File: config.mk
export PLATFORM = asap7
export DESIGN_NAME = mips_mc_control_flat
export DESIGN_NICKNAME = d
export VERILOG_FILES = /design/src/rtl/mips_mc_pkg.sv /design/src/rtl/mips_mc_control_if.sv /design/src/rtl/mips_mc_outdec.sv /design/src/rtl/mips_mc_control.sv /design/src/flat_wrapper.sv
export SDC_FILE = /design/constraint.sdc
export NUM_CORES = 1
export LEC_CHECK = 0
export ABC_AREA = 1
export BUFFER_PORTS_ARGS = -buffer_cell BUFx3_ASAP7_75t_R
export CAP_MARGIN = 20
export CORE_ASPECT_RATIO = 1.75
export CORE_MARGIN = 1.5
export CORE_UTILIZATION = 50
export CORNER = BC
export CTS_CLUSTER_SIZE = 12
export DETAILED_ROUTE_END_ITERATION = 8
export GPL_ROUTABILITY_DRIVEN = 0
export PLACE_DENSITY = 0.83
export SLEW_MARGIN = 20
export SYNTH_ARGS = -nofsm -noshare
export SYNTH_HDL_FRONTEND = slang
export SYNTH_HIERARCHICAL = 1
export SYNTH_MINIMUM_KEEP_SIZE = 0
export SYNTH_SLANG_ARGS = --single-unit
File: constraint.sdc
# times in ps, capacitances in fF
create_clock -name clk -period 385 [get_ports clk]
set_input_delay 19.25 -clock clk [delete_from_list [all_inputs] [get_ports clk]]
set_output_delay 19.25 -clock clk [all_outputs]
set_load 2 [all_outputs]
File: src/rtl/mips_mc_pkg.sv
// Shared definitions for the multicycle MIPS control unit.
// Holds the state encoding, the supported opcodes, the ALU and mux select
// encodings, and the raw control word that the output decoder hands to the
// top. The top then gates that word with mem_ready, zero and rst.
package mips_mc_pkg;

  typedef enum logic [3:0] {
    FETCH  = 4'd0,
    DECODE = 4'd1,
    MEMADR = 4'd2,
    MEMRD  = 4'd3,
    MEMWB  = 4'd4,
    MEMWR  = 4'd5,
    REXEC  = 4'd6,
    RWB    = 4'd7,
    BEQEX  = 4'd8,
    ADDIEX = 4'd9,
    ADDIWB = 4'd10,
    JEX    = 4'd11
  } state_t;

  localparam logic [5:0] OP_RTYPE = 6'b000000;
  localparam logic [5:0] OP_LW    = 6'b100011;
  localparam logic [5:0] OP_SW    = 6'b101011;
  localparam logic [5:0] OP_BEQ   = 6'b000100;
  localparam logic [5:0] OP_ADDI  = 6'b001000;
  localparam logic [5:0] OP_J     = 6'b000010;

  localparam logic [1:0] ALUOP_ADD   = 2'b00;
  localparam logic [1:0] ALUOP_SUB   = 2'b01;
  localparam logic [1:0] ALUOP_FUNCT = 2'b10;

  localparam logic [1:0] SRCB_B     = 2'b00;
  localparam logic [1:0] SRCB_FOUR  = 2'b01;
  localparam logic [1:0] SRCB_IMM   = 2'b10;
  localparam logic [1:0] SRCB_IMMSH = 2'b11;

  localparam logic [1:0] PCSRC_ALU    = 2'b00;
  localparam logic [1:0] PCSRC_ALUOUT = 2'b01;
  localparam logic [1:0] PCSRC_JUMP   = 2'b10;

  // Raw per-state control word. 'fetch' marks the state whose IR load and
  // PC advance are qualified by mem_ready; 'pc_write' is an unconditional
  // PC write; 'branch' is qualified by the ALU zero flag.
  typedef struct packed {
    logic       mem_read;
    logic       mem_write;
    logic       iord;
    logic       fetch;
    logic       pc_write;
    logic       branch;
    logic       reg_write;
    logic       reg_dst;
    logic       mem_to_reg;
    logic       alu_src_a;
    logic [1:0] alu_src_b;
    logic [1:0] alu_op;
    logic [1:0] pc_src;
  } ctrl_t;

endpackage

File: src/rtl/mips_mc_control_if.sv
// Control <-> datapath bundle for the multicycle MIPS control unit.
// master: the control FSM (consumes opcode/zero/mem_ready, drives controls).
// slave : the datapath/memory side.
interface mips_mc_control_if #(
  parameter int OPCODE_WIDTH = 6
);
  logic [OPCODE_WIDTH-1:0] opcode;
  logic                    zero;
  logic                    mem_ready;
  logic                    pc_en;
  logic                    iord;
  logic                    mem_read;
  logic                    mem_write;
  logic                    ir_write;
  logic                    reg_dst;
  logic                    mem_to_reg;
  logic                    reg_write;
  logic                    alu_src_a;
  logic [1:0]              alu_src_b;
  logic [1:0]              alu_op;
  logic [1:0]              pc_src;
  logic                    illegal;
  logic                    mem_timeout;

  modport master (
    input  opcode, zero, mem_ready,
    output pc_en, iord, mem_read, mem_write, ir_write, reg_dst, mem_to_reg,
           reg_write, alu_src_a, alu_src_b, alu_op, pc_src, illegal, mem_timeout
  );

  modport slave (
    output opcode, zero, mem_ready,
    input  pc_en, iord, mem_read, mem_write, ir_write, reg_dst, mem_to_reg,
           reg_write, alu_src_a, alu_src_b, alu_op, pc_src, illegal, mem_timeout
  );
endinterface

File: src/rtl/mips_mc_outdec.sv
// Combinational state -> raw control word decoder (pure Moore decode).
// Ports: state (current FSM state), ctrl (raw control word, ungated).
module mips_mc_outdec
  import mips_mc_pkg::*;
(
  input  state_t state,
  output ctrl_t  ctrl
);
  always_comb begin
    ctrl = '0;
    case (state)
      FETCH: begin
        ctrl.mem_read  = 1'b1;
        ctrl.fetch     = 1'b1;
        ctrl.alu_src_b = SRCB_FOUR;
        ctrl.alu_op    = ALUOP_ADD;
        ctrl.pc_src    = PCSRC_ALU;
      end
      DECODE: begin
        // Branch target is precomputed here while the opcode is decoded.
        ctrl.alu_src_b = SRCB_IMMSH;
        ctrl.alu_op    = ALUOP_ADD;
      end
      MEMADR, ADDIEX: begin
        ctrl.alu_src_a = 1'b1;
        ctrl.alu_src_b = SRCB_IMM;
        ctrl.alu_op    = ALUOP_ADD;
      end
      MEMRD: begin
        ctrl.mem_read = 1'b1;
        ctrl.iord     = 1'b1;
      end
      MEMWB: begin
        ctrl.reg_write  = 1'b1;
        ctrl.mem_to_reg = 1'b1;
      end
      MEMWR: begin
        ctrl.mem_write = 1'b1;
        ctrl.iord      = 1'b1;
      end
      REXEC: begin
        ctrl.alu_src_a = 1'b1;
        ctrl.alu_src_b = SRCB_B;
        ctrl.alu_op    = ALUOP_FUNCT;
      end
      RWB: begin
        ctrl.reg_write = 1'b1;
        ctrl.reg_dst   = 1'b1;
      end
      BEQEX: begin
        ctrl.alu_src_a = 1'b1;
        ctrl.alu_src_b = SRCB_B;
        ctrl.alu_op    = ALUOP_SUB;
        ctrl.pc_src    = PCSRC_ALUOUT;
        ctrl.branch    = 1'b1;
      end
      ADDIWB: begin
        ctrl.reg_write = 1'b1;
      end
      JEX: begin
        ctrl.pc_src   = PCSRC_JUMP;
        ctrl.pc_write = 1'b1;
      end
      default: ctrl = '0;
    endcase
  end
endmodule

File: src/rtl/mips_mc_control.sv
// Multicycle MIPS control FSM.
// Ports: clk, rst (async, active-high), bus (master side of
// mips_mc_control_if: opcode/zero/mem_ready in, datapath controls out).
// Holds the state register, next-state logic, the memory wait counter and
// the gating of PC/IR enables with mem_ready, zero and rst.
module mips_mc_control
  import mips_mc_pkg::*;
#(
  parameter int OPCODE_WIDTH = 6,
  parameter int MEM_WAIT_MAX = 15
) (
  input  logic                clk,
  input  logic                rst,
  mips_mc_control_if.master   bus
);
  localparam int CW = $clog2(MEM_WAIT_MAX + 1);
  localparam logic [CW-1:0] WAIT_LAST = CW'(MEM_WAIT_MAX - 1);

  state_t        state_reg, state_next;
  logic [CW-1:0] wait_cnt_reg;
  ctrl_t         ctrl;
  logic          in_wait;
  logic          bad_op;
  logic          timeout;

  mips_mc_outdec u_outdec (
    .state (state_reg),
    .ctrl  (ctrl)
  );

  always_comb begin
    state_next = state_reg;
    in_wait    = 1'b0;
    bad_op     = 1'b0;
    case (state_reg)
      FETCH: begin
        in_wait = 1'b1;
        if (bus.mem_ready) state_next = DECODE;
      end
      DECODE: begin
        if (bus.opcode == OPCODE_WIDTH'(OP_LW) || bus.opcode == OPCODE_WIDTH'(OP_SW))
          state_next = MEMADR;
        else if (bus.opcode == OPCODE_WIDTH'(OP_RTYPE)) state_next = REXEC;
        else if (bus.opcode == OPCODE_WIDTH'(OP_BEQ))   state_next = BEQEX;
        else if (bus.opcode == OPCODE_WIDTH'(OP_ADDI))  state_next = ADDIEX;
        else if (bus.opcode == OPCODE_WIDTH'(OP_J))     state_next = JEX;
        else begin
          state_next = FETCH;
          bad_op     = 1'b1;
        end
      end
      MEMADR: state_next = (bus.opcode == OPCODE_WIDTH'(OP_SW)) ? MEMWR : MEMRD;
      MEMRD: begin
        in_wait = 1'b1;
        if (bus.mem_ready) state_next = MEMWB;
      end
      MEMWR: begin
        in_wait = 1'b1;
        if (bus.mem_ready) state_next = FETCH;
      end
      REXEC:  state_next = RWB;
      ADDIEX: state_next = ADDIWB;
      default: state_next = FETCH;
    endcase
    // The counter holds the number of earlier stalled cycles, so this is
    // the MEM_WAIT_MAX-th stalled cycle. A completing access wins.
    timeout = in_wait && !bus.mem_ready && (wait_cnt_reg == WAIT_LAST);
    if (timeout) state_next = FETCH;
  end

  always_ff @(posedge clk or posedge rst) begin
    if (rst) begin
      state_reg    <= FETCH;
      wait_cnt_reg <= '0;
    end else begin
      state_reg <= state_next;
      if (timeout || state_next != state_reg)
        wait_cnt_reg <= '0;
      else if (in_wait && !bus.mem_ready)
        wait_cnt_reg <= wait_cnt_reg + 1'b1;
    end
  end

  // Enables and strobes are masked by rst directly: the FETCH decode would
  // otherwise raise pc_en/ir_write/mem_read while reset is held.
  assign bus.pc_en       = ~rst & (ctrl.pc_write | (ctrl.fetch & bus.mem_ready)
                                   | (ctrl.branch & bus.zero));
  assign bus.ir_write    = ~rst & ctrl.fetch & bus.mem_ready;
  assign bus.mem_read    = ~rst & ctrl.mem_read;
  assign bus.mem_write   = ~rst & ctrl.mem_write;
  assign bus.reg_write   = ~rst & ctrl.reg_write;
  assign bus.illegal     = ~rst & bad_op;
  assign bus.mem_timeout = ~rst & timeout;

  assign bus.iord       = ctrl.iord;
  assign bus.reg_dst    = ctrl.reg_dst;
  assign bus.mem_to_reg = ctrl.mem_to_reg;
  assign bus.alu_src_a  = ctrl.alu_src_a;
  assign bus.alu_src_b  = ctrl.alu_src_b;
  assign bus.alu_op     = ctrl.alu_op;
  assign bus.pc_src     = ctrl.pc_src;
endmodule

File: src/flat_wrapper.sv
// flat-port wrapper written by rule: the top's interface ports become plain ports
module mips_mc_control_flat import mips_mc_pkg::*;
#(
  parameter int OPCODE_WIDTH = 6,
  parameter int MEM_WAIT_MAX = 15
)
  (clk, rst, bus_opcode, bus_zero, bus_mem_ready, bus_pc_en, bus_iord, bus_mem_read, bus_mem_write, bus_ir_write, bus_reg_dst, bus_mem_to_reg, bus_reg_write, bus_alu_src_a, bus_alu_src_b, bus_alu_op, bus_pc_src, bus_illegal, bus_mem_timeout);
  mips_mc_control_if #(.OPCODE_WIDTH(OPCODE_WIDTH)) bus_i ();
  input  logic clk;
  input  logic rst;
  input wire logic [$bits(bus_i.opcode)-1:0] bus_opcode;
  input wire logic [$bits(bus_i.zero)-1:0] bus_zero;
  input wire logic [$bits(bus_i.mem_ready)-1:0] bus_mem_ready;
  output wire logic [$bits(bus_i.pc_en)-1:0] bus_pc_en;
  output wire logic [$bits(bus_i.iord)-1:0] bus_iord;
  output wire logic [$bits(bus_i.mem_read)-1:0] bus_mem_read;
  output wire logic [$bits(bus_i.mem_write)-1:0] bus_mem_write;
  output wire logic [$bits(bus_i.ir_write)-1:0] bus_ir_write;
  output wire logic [$bits(bus_i.reg_dst)-1:0] bus_reg_dst;
  output wire logic [$bits(bus_i.mem_to_reg)-1:0] bus_mem_to_reg;
  output wire logic [$bits(bus_i.reg_write)-1:0] bus_reg_write;
  output wire logic [$bits(bus_i.alu_src_a)-1:0] bus_alu_src_a;
  output wire logic [$bits(bus_i.alu_src_b)-1:0] bus_alu_src_b;
  output wire logic [$bits(bus_i.alu_op)-1:0] bus_alu_op;
  output wire logic [$bits(bus_i.pc_src)-1:0] bus_pc_src;
  output wire logic [$bits(bus_i.illegal)-1:0] bus_illegal;
  output wire logic [$bits(bus_i.mem_timeout)-1:0] bus_mem_timeout;
  assign bus_i.opcode = bus_opcode;
  assign bus_i.zero = bus_zero;
  assign bus_i.mem_ready = bus_mem_ready;
  assign bus_pc_en = bus_i.pc_en;
  assign bus_iord = bus_i.iord;
  assign bus_mem_read = bus_i.mem_read;
  assign bus_mem_write = bus_i.mem_write;
  assign bus_ir_write = bus_i.ir_write;
  assign bus_reg_dst = bus_i.reg_dst;
  assign bus_mem_to_reg = bus_i.mem_to_reg;
  assign bus_reg_write = bus_i.reg_write;
  assign bus_alu_src_a = bus_i.alu_src_a;
  assign bus_alu_src_b = bus_i.alu_src_b;
  assign bus_alu_op = bus_i.alu_op;
  assign bus_pc_src = bus_i.pc_src;
  assign bus_illegal = bus_i.illegal;
  assign bus_mem_timeout = bus_i.mem_timeout;
  mips_mc_control #(.OPCODE_WIDTH(OPCODE_WIDTH), .MEM_WAIT_MAX(MEM_WAIT_MAX)) u_core (.clk(clk), .rst(rst), .bus(bus_i));
endmodule
### Yosys cells after proc, flatten, opt, wreduce, memory -nomap -nowiden

Cells that the tools add are included.

| cells by class | value |
|---|---|
| add/sub/neg operators | 1 |
| bitwise gates (word level) | 13 |
| reduce and logical (&&, ||, !) cells | 14 |
| eq/ne operators | 18 |
| muxes and demuxes | 32 |

Operators by type and width:

| cell | number |
|---|---|
| 2-to-1 mux 4 bit | 11 |
| one-hot mux 4 bit (7 select lines) | 1 |
| equality test 4 bit, second input constant | 5 |
| one-hot mux 4 bit (5 select lines) | 1 |
| 2-to-1 mux 1 bit | 17 |
| equality test 4 x 3 -> 1 bit, second input constant | 4 |
| equality test 6 bit, second input constant | 2 |
| AND 1 bit | 10 |
| equality test 4 x 2 -> 1 bit, second input constant | 2 |
| equality test 6 x 2 -> 1 bit, second input constant | 1 |
| equality test 6 x 3 -> 1 bit, second input constant | 1 |
| equality test 6 x 4 -> 1 bit, second input constant | 1 |
| zero test 6 bit | 1 |
| OR reduction 2 bit | 3 |
| OR reduction 3 bit | 2 |
| adder 4 x 1 -> 4 bit, second input constant | 1 |
| equality test 4 x 1 -> 1 bit, second input constant | 1 |
| zero test 4 bit | 1 |
| != test 4 bit | 1 |
| one-hot mux 2 bit (2 select lines) | 1 |
| OR reduction 4 bit | 1 |
| 2-to-1 mux 3 bit | 1 |
| logical AND 1 bit | 2 |
| logical OR 1 bit | 2 |
| other kinds (4) | 5 |

| word-level totals | value |
|---|---|
| word-level logic and storage cells | 80 |
| register bits | 8 |
| output and inout bits | 17 |
| input port bits | 10 |

### Depth between registers and ports, before layout

Gate-level depths: netlist (run 1).

| logic depth | value |
|---|---|
| depth after elaboration | 11 |
| gate-level depth with buffers | 10 |
| mapped depth without buffers | 9 |

### Cells and area by module

Netlist (run 1), hierarchy kept.

By module, submodules not included:

| module | seq. area each (um^2) | area each (um^2) | cells an instance | instances |
|---|---|---|---|---|
| mips_mc_control | 3.033 | 13.836 | 119 | 1 |
| mips_mc_outdec | 0.000 | 3.353 | 36 | 1 |

### Worst setup path after synthesis (run 1)

OpenSTA, ideal clock, no wires.

| timing path | value |
|---|---|
| path kind | flip-flop to output port |
| from | register u_core.state_reg[3] |
| to | output bus_pc_en |
| path buffers | 1 |
| setup slack | 182.3 ps |
| arrival | 183.4 ps |
| cell stages (with the launch flop) | 8 |
| data required time | 365.8 ps |
| path through | DFFASRHQNx1 INVx1 NAND2x1 NOR2x1 BUFx2 AOI21x1 INVx1 AO21x1 |

RTL lines:

| element | line | text |
|---|---|---|
| start: declaration | mips_mc_control.sv:19 | `state_t state_reg, state_next;` |
| start signal: assignment | mips_mc_control.sv:76 | `state_reg <= state_next;` |
| end: declaration | flat_wrapper.sv:14 | `output wire logic [$bits(bus_i.pc_en)-1:0] bus_pc_en;` |

### Worst setup path in the final report (run 1)

| timing path | value |
|---|---|
| from | register u_core.state_reg[2] |
| to | output bus_pc_en |

| on the way | value |
|---|---|
| word-level cells in the longest chain between the ends | 6 |
| elaborated cells between the ends (all ways) | 11 |

RTL lines:

| element | line | text |
|---|---|---|
| zero test 4 bit | mips_mc_outdec.sv:11 | `case (state)` |
| 2-to-1 mux 1 bit | mips_mc_outdec.sv:11 |  |
| AND 1 bit | mips_mc_control.sv:86 | `assign bus.pc_en = ~rst & (ctrl.pc_write \| (ctrl.fetch & bus.mem_ready)` |
| OR 1 bit | mips_mc_control.sv:86 |  |
| OR 1 bit * | mips_mc_control.sv:87 | `\| (ctrl.branch & bus.zero));` |
| AND 1 bit * | mips_mc_control.sv:86 |  |

Every way passes the cells marked *; elsewhere a longest branch is shown, timed or not.

==> results.tsv, run 1 <==
metric	value	unit
status	completed	
p_per_area	13400	nW/um2
worst_clock_skew	1.26	ps
power.switching	0.000149	W
wire_per_inst	1.34	um
crit_fanout	8	
syn_inst	155	
worstPathRequired	366	ps
path_clk_slew	10	ps
drive_gt1_share	29.9	%
postCtsResizedCells	0	
final-max-slew-violation-count	0	
fin_crit	253	ps
cts_made_buffers	3	
start_kind	register	
antenna_cells	0	
pin_count	27	
final_cell_mix	NOR2x1, BUFx3, INVx1	
initial_core_util	52.0	%
clk_path_buf_depth	2	
cp.arrival	234	ps
dieArea	79.9	um2
hold_class	in -> async	
io_buffers	26	
drt_iter0_drc	16	
ys_seq_elements	8	
power_frac_clock	7.3	%
seq_area_frac_synth	17.6	%
finalNonFillerCells	240	
cts_tree	built	
maxSlewHeadroom	76.5	%
maxCapViolCount	0	
grt_max_degree	15	
area_delta_synth_final	21.3	%
drt-vias-per-instance	5.00	
cts_setup_buffers	0	
layout_commonest_cell	NOR2x1	
hpwl	303	um
p_leak	12.0	nW
final.setup.tns	0	ps
dieHeight	10.8	um
ys_warn_count	34	
p_int	0.000130	W
post-route-period-util	65.8	%
grt_use_total	5.35	%
hold_violations	0	
clk_latency	27	ps
grt_pass1_vias	1246	
multi_input_area	11.9	um2
critical_path.endpoint_type	primary output	
cts_root_buf	BUFx2	
core_area	33.1	um2
drtAntennaViolNets	0	
fin_nets	196	
avgSynthCellArea	0.111	um2
grt_pass1_wl	558	um
path_common_cell	INVx1	
crit_chain	INVx1 -> INVx1 -> NAND2x1 -> NOR2x1 -> AOI21x1 -> INVx1 -> AO21x1 -> BUFx3	
num_rows	28	
synth.cell_area	17.2	um2
die_x	7.43	um
rsz0062_at_grt	no	
holdWs	7.42	ps
slowest_delay	67	ps
synth.distinct_cells	30	
vdd_ir_drop_max	4210	uV
power_frac_seq	19.4	%
worst_pin_slew	75.1	ps
drc	0	
grt-ovfl-total	0	
critPathKind	reg -> out	
fmax	3950	MHz
ctsHtreeMaxLevel	1	
ctsHoldBuffers	0	
regArea	3.03	um2
vias	1201	
crit_slowest_cell	DFFASRHQNx1	
fill_cells	209	
combPwrFrac	73.4	%
dp.cells	237	
switching_share	53.3	%
first_pass_iters	2	
finalSetupViolCount	0	
routed_wl	321	um
clock_sinks	8	
-- power groups by stage --
stage                     logic [W]  registers [W]  clock network (W)
after floorplan            0.000190      0.0000465                  0
after global placement     0.000203      0.0000545                  0
after detailed placement   0.000206      0.0000547                  0
after CTS                  0.000207      0.0000542          0.0000207
after global routing       0.000216      0.0000552          0.0000222
final                      0.000205      0.0000541          0.0000203
-- cell usage after synthesis --
cell type    number  area (um2)
AND3x1            3       0.262
TIEHIx1           1      0.0437
AND2x2            9       0.787
AO21x1            3       0.262
AOI22x1           1       0.146
NOR2x1           34        2.97
AND5x1            1       0.117
XNOR2x2           1       0.160
INVx6             1       0.117
INVx2             1      0.0583
BUFx2             3       0.219
OR2x2             1      0.0875
NAND2x1          19        1.66
OAI22x1           1       0.146
XOR2x1            1       0.175
AOI221x1          1       0.204
INVx3             2       0.146
AND2x4            1       0.146
NOR2x2            2       0.292
INVx1            23        1.01
NAND2x2           4       0.583
BUFx6f            3       0.437
DFFASRHQNx1       8        3.03
BUFx4f            1       0.117
NAND3x1           4       0.642
INVx5             1       0.102
NOR3x1            5       0.802
OAI21x1           6       0.700
XOR2x2            3       0.481
AOI21x1          11        1.28
-- routing by layer --
layer  track usage, %  routed length, um  vias up
M4               1.06                 17       12
M3               13.9                193       38
M7                  0                  0        -
M5               1.93                 10        0
M2               8.50                100      631
M6                  0                  0        0
M1                  -                  -      520
-- area by class of cell --
class | count | share of cell area (%)
Clock buffer | 3 | 1.05
Inverter | 28 | 6.85
Multi-Input combinational cell | 111 | 57.1
Sequential cell | 8 | 14.5
Tap cell | 56 | 7.83
Tie cell | 8 | 1.68
Timing Repair Buffer | 26 | 10.9
-- final timing paths --
check	start	end	slack (ps)	cells past startpoint
max	u_core/state_reg[2]$_DFF_PP0_	bus_pc_en	132	8
min	rst	u_core/state_reg[3]$_DFF_PP0_	7	2
max reg2reg	u_core/state_reg[0]$_DFF_PP0_	u_core/wait_cnt_reg[2]$_DFF_PP0_	162	8
min reg2reg	u_core/wait_cnt_reg[0]$_DFF_PP0_	u_core/wait_cnt_reg[0]$_DFF_PP0_	58	2
max in group asynchronous	rst	u_core/wait_cnt_reg[3]$_DFF_PP0_	363	2
min in group clk	bus_opcode[3]	u_core/state_reg[2]$_DFF_PP0_	16	3
-- cell families (layout without fill, tap and decap cells) --
family | count (synthesis) | in the layout | synth area share, %
AOI/OAI and AO/OA | 23 | 23 | 15.9
xor gates and xnor gates | 5 | 5 | 4.75
buffers and inverters | 35 | 57 | 12.8
DFF | 8 | 8 | 17.6
other | 1 | 8 | 0.254
and+or+nand+nor | 83 | 83 | 48.6
-- metrics by stage --
stage	worst slack, ps	area [um2]	power [W]	utilization, %
after floorplan	182	17.5	0.000236	-
after global placement	166	20.6	0.000258	62.4
after detailed placement	162	20.6	0.000261	62.4
after CTS	131	20.8	0.000282	63.1
after global routing	119	20.8	0.000293	63.1
final	132	20.8	0.000279	63.1
-- worst max-delay path, delay by kind of cell, from the launching register on --
kind	cells	cell delay, ps
buf+inv	4	75
simple gates	2	39
compound gates	2	24
flops	1	67
(Power assumes the default switching activity.)
==> run 2, diff against run 1 <==
Settings changed: ABC_AREA 1 to 0, PLACE_DENSITY 0.83 to 0.84.
Clock period 385 ps to 240 ps, I/O delays scaled along.
==> results.tsv, run 2 <==
metric	value	unit
pin_count	27	
clk_latency	27	ps
core_area	27.0	um2
final_cell_area	18.1	um2
seq_area_frac_synth	21.1	%
drtAntennaViolNets	0	
path_clk_slew	11	ps
hpwl	273	um
vdd_ir_drop_max	4980	uV
status	finished with violations	
crit_chain	INVx2 -> BUFx3 -> INVx1 -> AND4x2 -> OR3x2 -> AND2x2 -> BUFx3	
hold_violations	1	
avgSynthCellArea	0.116	um2
final-max-slew-violation-count	0	
power	0.000422	W
rrSetupSlack	25	ps
io_buffers	26	
synthArstFlopShare	100	%
grt-ovfl-total	0	
worst_pin_slew	85.5	ps
fin_util	67.2	%
preCtsSetupSlack	28.3	ps
synth.distinct_cells	36	
initial_core_util	53.3	%
ctsHoldBuffers	0	
routed_wl	320	um
cts_made_buffers	3	
clock_sinks	8	
r2r.worst_path.cells	5	
dieArea	71.2	um2
crit_fanout	10	
ys_seq_elements	8	
synth_top_cell_area_share	21.1	%
grt_max_degree	16	
die_x	7.06	um
maxCapViolCount	0	
grt_pass1_vias	1246	
violations	hold timing	
critPathKind	reg -> out	
rsz0062_at_grt	no	
grt_use_total	5.77	%
fmax	4360	MHz
vias	1212	
wire_per_inst	1.55	um
synth_most_common_cell	INVx1	
synth_area_leaders	DFFASRHQNx1, AND3x1, AND4x2	
layout_commonest_cell	BUFx3	
worstPathRequired	228	ps
hold_class	in -> async	
clk_path_buf_depth	2	
finalSetupViolCount	0	
start_kind	register	
grt_pass1_wl	546	um
first_pass_iters	3	
p_leak	11.9	nW
synth_top_flop_cell	DFFASRHQNx1	
cp.arrival	218	ps
final.setup.tns	0	ps
post-route-period-util	95.6	%
synth_top_cell_by_area	DFFASRHQNx1	
r2r_end	u_core/wait_cnt_reg[0]$_DFF_PP0_	
cts_setup_buffers	0	
synth_top_cells_by_count	INVx1, AND3x1, DFFASRHQNx1	
holdWs	-0.180	ps
drc	0	
fin_nets	169	
fin_crit	230	ps
area_delta_synth_final	25.9	%
ctsHtreeMaxLevel	1	
critical_path.endpoint_type	primary output	
reg2reg_from	u_core/state_reg[0]$_DFF_PP0_	
drt_iter0_drc	13	
syn_inst	124	
maxSlewHeadroom	73.3	%
dieHeight	10.1	um
place_area	17.9	um2
drive_gt1_share	46.5	%
worst_clock_skew	1.17	ps
p_per_area	23300	nW/um2
fill_cells	170	
path_common_cell	BUFx3	
num_rows	25	
cp_top_family	buffers and inverters	
final_cell_mix	BUFx3, INVx1, AND3x1	
crit_slowest_cell	DFFASRHQNx1	
cp-startpoint	u_core/state_reg[0]$_DFF_PP0_	
synth.cell_area	14.4	um2
slowest_delay	64	ps
antenna_cells	0	
ys_warn_count	34	
drt-vias-per-instance	5.86	
postCtsResizedCells	0	
path_buf_inv	4	
cts_tree	built	
finalWorstSetupSlack	10.5	ps
cts_root_buf	BUFx2	
[run 2: cell types whose count changed in the layout (fill, tap and decap cells not counted), moves of 4 or more]
cell,change
NOR2x1,-34
NAND2x1,-15
AND3x1,+10
AOI21x1,-9
INVx1,-9
AND4x2,+7
OR3x1,+7
BUFx3,+6
OR4x1,+5
AND4x1,+4
AO21x1,+4
NAND2x2,-4
OAI21x1,-4
[run 2: worst register-to-register path: cells and delay by family, from the launching register on]
family	cells	stage delay [ps]
AO/OA/AOI/OAI	1	13
flip-flops	1	64
AND/OR/NAND/NOR	4	125
[run 2: metal layers]
layer	vias up	share of wire [%]	routed length, um	GRT usage, %
M1	489	-	-	-
M2	662	33	105	9.16
M3	55	57	182	14.7
M4	6	8.1	26	2.04
M5	0	1.9	6	1.46
M6	0	0	0	0
M7	-	0	0	0
[run 2: how the worst max path moves through the flow]
stage                                  endpoint  slack, ps  cells past startpoint
2_1_floorplan  u_core/wait_cnt_reg[0]$_DFF_PP0_         29                      6
4_1_cts                               bus_pc_en         12                      7
5_1_grt                               bus_pc_en          3                      7
6_report                          bus_reg_write         10                      7
3_5_place_dp   u_core/wait_cnt_reg[0]$_DFF_PP0_         28                      5
3_3_place_gp   u_core/wait_cnt_reg[0]$_DFF_PP0_         32                      5
[run 2: where the power goes]
group / switching (W) / internal (W)
registers: 0.0000234 / 0.0000593
clock network: 0.0000159 / 0.0000167
logic: 0.000148 / 0.000158
total: 0.000187 / 0.000234
[run 2: cell type report]
cell class | instances | area, um2 | share of cell area [%]
repair buffers | 32 | 2.80 | 15.4
clock buffers | 3 | 0.219 | 1.21
well taps | 50 | 1.46 | 8.05
multi-input cells | 86 | 9.26 | 51.1
tie cells | 8 | 0.350 | 1.93
inverters | 20 | 1.01 | 5.55
flip-flops and latches | 8 | 3.03 | 16.7
[run 2: logic make-up after synthesis]
group | Yosys count | synth area share, %
AOI/OAI and AO/OA | 18 | 13.6
buffers and inverters | 29 | 14.3
and+or+nand+nor | 60 | 41.6
DFF | 8 | 21.1
other | 1 | 0.304
xor gates and xnor gates | 8 | 9.12
[run 2: per-stage QoR]
step / hold WS (ps) / instances
2_1_floorplan: 13.4 / 131
3_3_place_gp: 28.9 / 204
3_5_place_dp: 29.4 / 204
4_1_cts: 0.176 / 207
5_1_grt: 1.47 / 207
6_report: -0.180 / 207
